**src/rtl/farrow_pkg.sv**
```systemverilog
// farrow_pkg: shared types and constants for the Farrow resampler phase control
package farrow_pkg;

    typedef enum logic {IDLE, EMIT} mu_state_t;

    // 2**f as an unsigned integer, the fixed-point value of 1.0 with f fraction bits
    function automatic int unsigned one(input int unsigned f);
        return 32'd1 << f;
    endfunction

    localparam int unsigned DEF_FRAC = 18;
    localparam int unsigned DEF_STEP = one(DEF_FRAC);

endpackage

```
**src/rtl/farrow_mu_ctrl.sv**
```systemverilog
// farrow_mu_ctrl: phase accumulator and strobe generator feeding mu to the Farrow datapath
module farrow_mu_ctrl
    import farrow_pkg::*;
#(
    parameter int wight_data  = 20,
    parameter int wight_delay = 18,
    parameter int int_bits    = 4
) (
    input  logic                            clk,
    input  logic                            rst,
    input  logic [wight_data-1:0]           data_in,
    input  logic                            vld_in,
    output logic                            rdy_in,
    input  logic [wight_delay+int_bits-1:0] step_in,
    input  logic                            step_wr,
    input  logic                            sync_clr,
    output logic [wight_data-1:0]           data_out,
    output logic [wight_delay-1:0]          delay,
    output logic                            vld_out
);

    localparam int W = wight_delay + int_bits;
    localparam logic [W:0] ONE = {{int_bits{1'b0}}, 1'b1, {wight_delay{1'b0}}};

    mu_state_t      state, nxt_state;
    logic [W-1:0]   acc, step, pend;
    logic           pend_vld;
    logic [W:0]     nxt, nxt_m1, acc_m1;
    logic           acc_ge_one, accept, done, step_ok;

    assign nxt        = {1'b0, acc} + {1'b0, step};
    assign nxt_m1     = nxt - ONE;
    assign acc_m1     = {1'b0, acc} - ONE;
    assign acc_ge_one = {1'b0, acc} >= ONE;
    assign accept     = vld_in & rdy_in;
    assign done       = state == EMIT && nxt >= ONE;
    assign step_ok    = step_wr && step_in != '0;
    assign delay      = acc[wight_delay-1:0];

    // state register
    always_ff @(posedge clk)
        state <= rst ? IDLE : nxt_state;

    // next state: clear wins, IDLE enters EMIT on an accepted sample below ONE, EMIT leaves once the phase wraps
    always_comb
        nxt_state = sync_clr ? IDLE :
                    state == IDLE ? ((accept && !acc_ge_one) ? EMIT : IDLE) :
                    (done ? IDLE : EMIT);

    // handshake and strobe depend only on state, plus the clear blocking acceptance
    always_comb begin
        rdy_in  = state == IDLE && !sync_clr;
        vld_out = state == EMIT;
    end

    // phase accumulator: skip on decimation, advance by step per emitted output
    always_ff @(posedge clk)
        if (rst || sync_clr)
            acc <= '0;
        else if (state == EMIT)
            acc <= done ? nxt_m1[W-1:0] : nxt[W-1:0];
        else if (accept && acc_ge_one)
            acc <= acc_m1[W-1:0];

    // sample hold for the whole burst
    always_ff @(posedge clk)
        if (rst)
            data_out <= '0;
        else if (accept && !acc_ge_one)
            data_out <= data_in;

    // step update: immediate in IDLE, deferred to burst end or clear while emitting
    always_ff @(posedge clk)
        if (rst) begin
            step     <= ONE[W-1:0];
            pend     <= '0;
            pend_vld <= 1'b0;
        end else if (sync_clr || done) begin
            step     <= step_ok ? step_in : pend_vld ? pend : step;
            pend_vld <= 1'b0;
        end else if (state == EMIT) begin
            if (step_ok) begin
                pend     <= step_in;
                pend_vld <= 1'b1;
            end
        end else if (step_ok)
            step <= step_in;

endmodule

```
**config.mk**
```make
export PLATFORM = asap7
export DESIGN_NAME = farrow_mu_ctrl
export DESIGN_NICKNAME = d
export VERILOG_FILES = /design/src/rtl/farrow_pkg.sv /design/src/rtl/farrow_mu_ctrl.sv
export SDC_FILE = /design/constraint.sdc
export NUM_CORES = 1
export LEC_CHECK = 0
export BUFFER_PORTS_ARGS = -buffer_cell BUFx3_ASAP7_75t_R
export CORE_ASPECT_RATIO = 0.75
export CORE_UTILIZATION = 40
export CORNER = TC
export CTS_BUF_LIST = BUFx8_ASAP7_75t_R
export DETAILED_ROUTE_END_ITERATION = 16
export PLACE_DENSITY_LB_ADDON = 0.25
export SETUP_SLACK_MARGIN = 40.0
export SLEW_MARGIN = 10
export SYNTH_ARGS = -nofsm -noshare
export SYNTH_HDL_FRONTEND = slang
export SYNTH_SLANG_ARGS = --single-unit
```
**constraint.sdc**
```tcl
# times in ps, capacitances in fF
create_clock -name clk -period 1415 [get_ports clk]
set_clock_uncertainty 15 [all_clocks]
set_input_delay 212.25 -clock clk [delete_from_list [all_inputs] [get_ports clk]]
set_output_delay 212.25 -clock clk [all_outputs]
set_load 2 [all_outputs]
```
==> impl_metrics.yaml, run 1 <==
sta:
  rsz0062_at_grt: "no"
  fmax_ghz: 1.66
  tns_ps: 0
  period_share_pct: 42.7
  setup_slack_ps: 811
  hold_violations: 0
  timing.final.crit_period_ps: 604
  fin_hold_ws_ps: 57.3
  finalSetupViolations: 0
  relSlewSlack_pct: 40.0
  drv_slew: 0
  worstMarginPinSlew_ps: 192
global_route:
  use_m4_pct: 2.08
  grt_util_all_layers_pct: 8.12
  grt_max_degree: 54
  use_m2_pct: 20.3
  use_m3_pct: 14.6
  grt.overflow.total: 0
  grt_pass1_wl_um: 2940
  gr-max-usage-layer: "M2"
  grt_pass1_vias: 5964
clock_network:
  hold_buffers: 0
  cts.reportedPaths.clkPinSlew_ps: 18
  htreeDepth: 3
  cts_tree: "built"
  cts_made_buffers: 9
  clockBufferDepth: 2
  cts-resized-gates: 0
  clk_latency_ps: 56
  postCtsSetupBuffers: 0
  cts_root_buffer: "BUFx8"
  clkSinkCount: 88
synth:
  synth_top_cell_area_share_pct: 29.4
  synthArstFlopShare_pct: 0
  yosys.area.top_type: "DFFHQNx1"
  avgSynthCellArea_um2: 0.123
  netlist_top_cells_area: "DFFHQNx1, OA211x2, NAND2x1, BUFx2, AND2x2"
  ys_top_cells_by_count: "DFFHQNx1, INVx1, NAND2x1"
  synth_seq_cells: 88
  yosys_warnings: 1
  ys_types: 40
  syn_nets: 755
  synth_cells: 707
  synth_seq_area_share_pct: 29.4
  synth.cell_area_um2: 87.1
  synth-main-ff-cell: "DFFHQNx1"
  synth_most_common_cell: "DFFHQNx1"
power_and_ir_drop:
  power.density_nw_per_um2: 1780
  peakVddDrop_v: 0.000583
  p_leak_uw: 0.0882
floorplan:
  die_w_um: 19.0
  die_area_um2: 281
  rows: 47
  start_util_pct: 40.4
  core_area_um2: 216
  die_y_um: 14.8
  pin_count: 87
final_layout:
  syn2layout_area_growth_pct: 8.15
  n_antenna_cell: 0
  drive_gt1_share_pct: 40.6
  layout.nets: 784
  finalNonFillerCells: 835
  final_util_pct: 43.7
route:
  drtIter0Drc: 169
  drcViolationCount: 0
  dr.pass1.iters: 6
  vias: 6340
  vias_per_cell: 7.59
  ant_nets: 0
  wl_per_cell_um: 2.18
  wirelength_um: 1820
min_path:
  min_from: "pend[15]"
  hp-class: "flop to flop"
  whs_endpoint: "step[15]"
  hold_depth: 2
worst_setup_path:
  worstPathArrival_ps: 631
  endpoint_kind: "flop"
  cp_max_fo: 24
  crit_family: "simple AND/OR/NAND/NOR gates"
  r2r_slack_ps: 811
  crit_required_ps: 1442
  path_common_cell: "MAJx2"
  path_cells: "NOR2x1, FAx1, MAJx2, MAJx2, OR3x1, AO21x1, AND5x1, OR5x1, OR4x2, OAI21x1, AO221x1"
  critPathSlowestCell: "OR4x2"
  criticalPathCategory: "flop to flop"
  r2r_cells: 11
  slowest_delay_ps: 84
  regToRegEndpoint: "step[18]"
  start_kind: "flop"
  critPathBufInv: 0
  regToRegStartpoint: "step[0]"
placement:
  numPortBuffers: 86
  placedCellCount: 819
  dpl.hpwl_um: 1380
  gp_congestion: 0.550
  pre_cts_slack_ps: 793
job:
  drv_cap: 0
status:
  outcome: "completed"
-- layout by cell type (no fill, tap or decap), types with 2 or more instances in the layout --
cell / instances
AND2x2: 45
AND3x1: 26
AND4x1: 9
AND5x1: 3
AO211x2: 3
AO21x1: 29
AO221x1: 7
AO22x1: 2
AO32x1: 23
AOI211x1: 11
AOI21x1: 24
BUFx3: 90
BUFx8: 11
DFFHQNx1: 87
INVx1: 76
INVx5: 2
MAJx2: 10
NAND2x1: 61
NAND3x1: 2
NOR2x1: 16
NOR3x1: 3
OA211x2: 49
OA21x2: 21
OA221x2: 2
OA22x2: 3
OA31x2: 2
OAI21x1: 22
OAI22x1: 2
OR2x2: 16
OR3x1: 21
OR4x1: 11
OR5x1: 3
XNOR2x2: 21
XOR2x2: 21
-- flip-flops by register name (all words and copies together), names as in the netlist --
name      flops
data_out     20
pend_vld      1
pend         22
acc          22
step         22
vld_out       1
-- routing by layer --
| metal | wire (um) | share of wire (%) |
|---|---|---|
| M2 | 811 | 45 |
| M3 | 792 | 43 |
| M4 | 139 | 7.6 |
| M5 | 79 | 4.3 |
| M6 | 0 | 0 |
| M7 | 0 | 0 |
-- metrics by stage --
stage | total power, uW | cell area, um2
5_1_grt | 173 | 94.2
2_1_floorplan | 108 | 87.1
3_5_place_dp | 115 | 91.9
4_1_cts | 169 | 94.2
3_3_place_gp | 115 | 91.9
6_report | 167 | 94.2
-- cell type report --
type	instances	area, um2
clock inverter	5	0.379
tap	94	2.74
timing repair buffer	90	7.87
clock buffer	11	1.92
inverter	75	3.28
fill	1091	122
multi-input combinational	472	52.4
sequential	88	25.7
-- report_power, final --
group / internal (uW) / leakage (uW) / switching [uW] / total (uW)
Clock: 27.8 / 0.00304 / 27.2 / 55.0
Sequential: 77.4 / 0.0196 / 3.91 / 81.3
Combinational: 15.9 / 0.0656 / 15.2 / 31.1
-- worst register-to-register path, stage delays in order (launching register included) --
cell      delay (ps)
DFFHQNx1          73
NOR2x1            24
FAx1              29
MAJx2             36
MAJx2             32
OR3x1             44
AO21x1            35
AND5x1            24
OR5x1             57
OR4x2             84
OAI21x1           84
AO221x1           54
-- logic make-up (layout without fill, tap and decap cells) --
logic type      count (synthesis)  in the layout  share of synthesized area [%]
simple gates                  218            218                           22.9
xor+xnor                       42             42                           7.73
buf+inv                       147            181                           10.5
compound gates                201            201                           27.7
flops                          88             88                           29.4
fa+ha+maj                      11             11                           1.74
-- how the worst max path moves through the flow --
stage | to | depth (start not counted) | from | slack [ps]
after CTS | step[18] | 11 | step[1] | 814
after floorplan | pend[10] | 11 | step_in[15] | 870
final | step[18] | 11 | step[0] | 811
after global routing | step[18] | 11 | step[0] | 794
after detailed placement | step[18] | 10 | step_in[15] | 793
after global placement | step[18] | 10 | step_in[15] | 799
No activity file was read; power rests on OpenSTA's default activity.
==> inputs of run 2 (changes only) <==
==> constraint.sdc (replaced) <==
# times in ps, capacitances in fF
create_clock -name clk -period 560 [get_ports clk]
set_clock_uncertainty 15 [all_clocks]
set_input_delay 84 -clock clk [delete_from_list [all_inputs] [get_ports clk]]
set_output_delay 84 -clock clk [all_outputs]
set_load 2 [all_outputs]
==> impl_metrics.yaml, run 2 (same netlist as run 1, synthesis figures left out) <==
worst_setup_path:
  worstPathArrival_ps: 551
  crit_family: "simple AND/OR/NAND/NOR gates"
  criticalPathCategory: "flop to flop"
  path_cells: "INVx2, FAx1, MAJx2, MAJx2, OR3x1, AO21x1, BUFx3, AOI211x1, OR5x1, OR4x2, OA21x2, AND2x2, AO32x1"
  endpoint_kind: "flop"
  cp_max_fo: 11
  critPathBufInv: 2
  slowest_delay_ps: 62
  critPathSlowestCell: "DFFHQNx1"
  crit_required_ps: 597
  start_kind: "flop"
  path_common_cell: "MAJx2"
route:
  ant_nets: 0
  vias_per_cell: 7.88
  wirelength_um: 1980
  vias: 6769
  drcViolationCount: 0
  drtIter0Drc: 154
  wl_per_cell_um: 2.31
  dr.pass1.iters: 3
final_layout:
  reg.largest.list: "acc (22), pend (22), step (22)"
  final_common_cell: "BUFx3"
  drive_gt1_share_pct: 43.0
  n_antenna_cell: 0
  syn2layout_area_growth_pct: 11.7
  finalNonFillerCells: 859
  final_cell_mix: "BUFx3, DFFHQNx1, INVx1"
  design_area_um2: 97.3
  n_fill_cell: 1086
  layout.nets: 808
power_and_ir_drop:
  peakVddDrop_v: 0.00141
  p_leak_uw: 0.0939
  power.density_nw_per_um2: 4340
global_route:
  grt_max_degree: 45
  gr-max-usage-layer: "M2"
  use_m4_pct: 2.19
  grt.overflow.total: 0
  use_m3_pct: 15.6
  grt_util_all_layers_pct: 8.39
  grt_pass1_vias: 6040
  use_m2_pct: 20.3
  grt_pass1_wl_um: 3000
sta:
  period_share_pct: 91.9
  relSlewSlack_pct: 37.9
  timing.final.crit_period_ps: 514
  worstMarginPinSlew_ps: 199
  drv_slew: 0
  fmax_ghz: 1.94
  hold_violations: 0
  fin_hold_ws_ps: 41.4
  finalSetupViolations: 0
  setup_slack_ps: 45.6
  tns_ps: 0
  rsz0062_at_grt: "yes"
clock_network:
  clk_latency_ps: 57
  htreeDepth: 3
  cts_root_buffer: "BUFx8"
  clkSinkCount: 88
  cts_tree: "built"
  hold_buffers: 0
  cts.reportedPaths.clkPinSlew_ps: 20
  cts_made_buffers: 9
  clockBufferDepth: 2
floorplan:
  die_w_um: 19.0
  die_area_um2: 281
  die_y_um: 14.8
  rows: 47
  pin_count: 87
  start_util_pct: 40.4
  core_area_um2: 216
placement:
  dpl.hpwl_um: 1430
  pre_cts_slack_ps: 17.6
  placedCellCount: 830
  gp_congestion: 0.565
  numPortBuffers: 86
  placed_area_um2: 93.1
min_path:
  hp-class: "input pin to flop"
job:
  drv_cap: 0
status:
  outcome: "completed"
==> run 2: through the flow <==
stage	utilization [%]	total power [uW]
2_1_floorplan	-	274
3_3_place_gp	43.1	292
3_5_place_dp	43.1	293
4_1_cts	44.5	422
5_1_grt	45.1	434
6_report	45.1	422
==> run 2: cell type report <==
| cell class | instances | area [um2] | share of cell area (%) |
|---|---|---|---|
| multi-input cells | 475 | 52.8 | 54.3 |
| flip-flops and latches | 88 | 25.7 | 26.4 |
| repair buffers | 111 | 10.2 | 10.5 |
| inverters | 75 | 3.30 | 3.39 |
| well taps | 94 | 2.74 | 2.82 |
| clock buffers | 9 | 1.57 | 1.62 |
| clock inverters | 7 | 0.962 | 0.989 |
==> run 2: power by group <==
| part | internal, uW | switching, uW |
|---|---|---|
| logic | 43.4 | 40.6 |
| clock network | 60.2 | 73.0 |
| registers | 195 | 9.28 |
==> run 2: path summary, 6_finish.rpt <==
path,from,to,slack [ps],cells after the start
setup / recovery,acc[1],step[17],46,13
hold / removal,data_in[12],data_out[12],41,2
setup reg to reg,acc[1],step[17],46,13
hold reg to reg,pend[19],step[19],57,2
==> run 2: what timing repair did <==
action | CTS | global route
pin swaps | 2 | 8
gates resized for setup | 6 | 9
setup buffers | 3 | 5
cloned | 1 | 4
setup endpoints to repair | 44 | 44
hold endpoints to repair | 0 | 0
==> run 2: per-layer routing <==
metal,wire (um),part of all wire [%],vias to the layer above
M1,-,-,2545
M2,827,42,3715
M3,891,45,426
M4,183,9.2,83
M5,79,4.0,0
M6,0,0,0
M7,0,0,-
==> inputs of run 3 (changes only) <==
==> constraint.sdc (replaced) <==
# times in ps, capacitances in fF
create_clock -name clk -period 445 [get_ports clk]
set_clock_uncertainty 15 [all_clocks]
set_input_delay 66.75 -clock clk [delete_from_list [all_inputs] [get_ports clk]]
set_output_delay 66.75 -clock clk [all_outputs]
set_load 2 [all_outputs]
==> impl_metrics.yaml, run 3 (same netlist as run 1, synthesis figures left out) <==
final_layout:
  n_antenna_cell: 0
  finalNonFillerCells: 949
  regArea_um2: 25.7
  reg.largest.list: "acc (22), pend (22), step (22)"
  final_common_cell: "BUFx3"
  multi_input_area_um2: 53.7
  final_cell_mix: "BUFx3, DFFHQNx1, INVx1"
  layout.nets: 898
  n_fill_cell: 1078
  drive_gt1_share_pct: 49.2
  final_util_pct: 49.3
  syn2layout_area_growth_pct: 22.0
sta:
  rsz0062_at_grt: "yes"
  fin_hold_ws_ps: 25.6
  fmax_ghz: 1.99
  finalSetupViolations: 49
  timing.final.crit_period_ps: 504
  period_share_pct: 113
  worstMarginPinSlew_ps: 135
  drv_slew: 0
  hold_violations: 0
  tns_ps: -2491
  setup_slack_ps: -58.8
  relSlewSlack_pct: 57.7
worst_setup_path:
  slowest_delay_ps: 59
  crit_required_ps: 474
  start_kind: "flop"
  path_common_cell: "MAJx2"
  criticalPathCategory: "flop to flop"
  endpoint_kind: "flop"
  path_cells: "NOR2x1, FAx1, MAJx2, MAJx2, OR3x1, BUFx3, AO211x2, AND4x1, OR4x1, OR2x2, OR4x2, BUFx6f, NAND2x1, OA211x2"
  cp_max_fo: 6
  worstPathArrival_ps: 533
  critPathSlowestCell: "OR4x2"
power_and_ir_drop:
  power.density_nw_per_um2: 5160
  p_leak_uw: 0.113
  peakVddDrop_v: 0.00173
  fin_total_pwr_uw: 549
clock_network:
  cts_root_buffer: "BUFx8"
  clk_latency_ps: 56
  cts_tree: "built"
  clockBufferDepth: 2
  hold_buffers: 0
  cts_made_buffers: 9
  cts.reportedPaths.clkPinSlew_ps: 18
  htreeDepth: 3
  clkSinkCount: 88
global_route:
  grt_max_degree: 44
  grt.overflow.total: 0
  grt_pass1_vias: 6533
  grt_util_all_layers_pct: 8.83
  grt_pass1_wl_um: 3160
floorplan:
  die_w_um: 19.0
  rows: 47
  pin_count: 87
  die_area_um2: 281
  start_util_pct: 40.4
  die_y_um: 14.8
  core_area_um2: 216
job:
  drv_cap: 0
route:
  vias_per_cell: 7.28
  drcViolationCount: 0
  route.m3.wl_um: 915
  vias: 6913
  wirelength_um: 1990
  dr.pass1.iters: 3
  wl_m2_um: 840
  drtIter0Drc: 176
  m4_wirelength_um: 167
  routed.top_layer: "M5"
  ant_nets: 0
  wl_per_cell_um: 2.10
status:
  outcome: "finished, violations left"
  failed_checks: "setup timing"
placement:
  placedCellCount: 921
  numPortBuffers: 86
  gp_congestion: 0.559
  dpl.hpwl_um: 1530
min_path:
  hp-class: "input pin to flop"
[run 3: cell types whose count changed in the layout (fill, tap and decap cells not counted), sizes merged]
cell     delta
BUF        +94
AND2        -2
CKINVDC     -2
INV         +1
OA21        -1
[run 3: repair_timing]
item | in CTS | in global routing
setup endpoints to repair | 52 | 52
pin swaps | 22 | 6
resized for setup | 15 | 3
cloned | 4 | 0
setup buffers | 6 | 2
[run 3: path summary, 6_finish.rpt]
kind	from	to	slack (ps)	depth (start not counted)
hold / removal	data_in[16]	data_out[16]	26	2
hold reg to reg	pend[17]	step[17]	59	2
setup / recovery	step[0]	pend[10]	-59	14
setup reg to reg	step[0]	pend[10]	-59	14
[run 3: through the flow]
step	instance area, um2	worst slack (ps)
floorplan	88.9	-58.6
global placement	102	-55.2
detailed placement	102	-59.8
CTS	106	-61.8
global route	106	-74.6
finish	106	-58.8
[run 3: cell type report]
| cell class | count | area share [%] |
|---|---|---|
| inverter | 75 | 3.11 |
| timing repair buffer | 204 | 17.6 |
| clock buffer | 10 | 1.65 |
| tap | 94 | 2.58 |
| sequential | 88 | 24.1 |
| clock inverter | 6 | 0.384 |
| multi-input combinational | 472 | 50.5 |
[run 3: per-layer routing]
| layer | global-route usage, % | up-vias |
|---|---|---|
| M7 | 0 | - |
| M4 | 2.86 | 70 |
| M6 | 0 | 0 |
| M1 | - | 2721 |
| M5 | 2.53 | 0 |
| M3 | 16.7 | 349 |
| M2 | 21.0 | 3773 |
[run 3: power breakdown]
group,total (uW),switching (uW),internal (uW),leakage (uW)
Clock,168,87.2,80.9,0.00280
Combinational,126,57.9,68.2,0.0903
Sequential,255,8.73,246,0.0196
Total,549,154,395,0.113
[run 3: worst max-delay path: cells and delay by family (launching register included)]
family                   cells  cell delay, ps
AND/OR/NAND/NOR              7             217
buffers and inverters        2              56
adder cells (fa/ha/maj)      3              91
flip-flops                   1              57
AO/OA/AOI/OAI                2              53
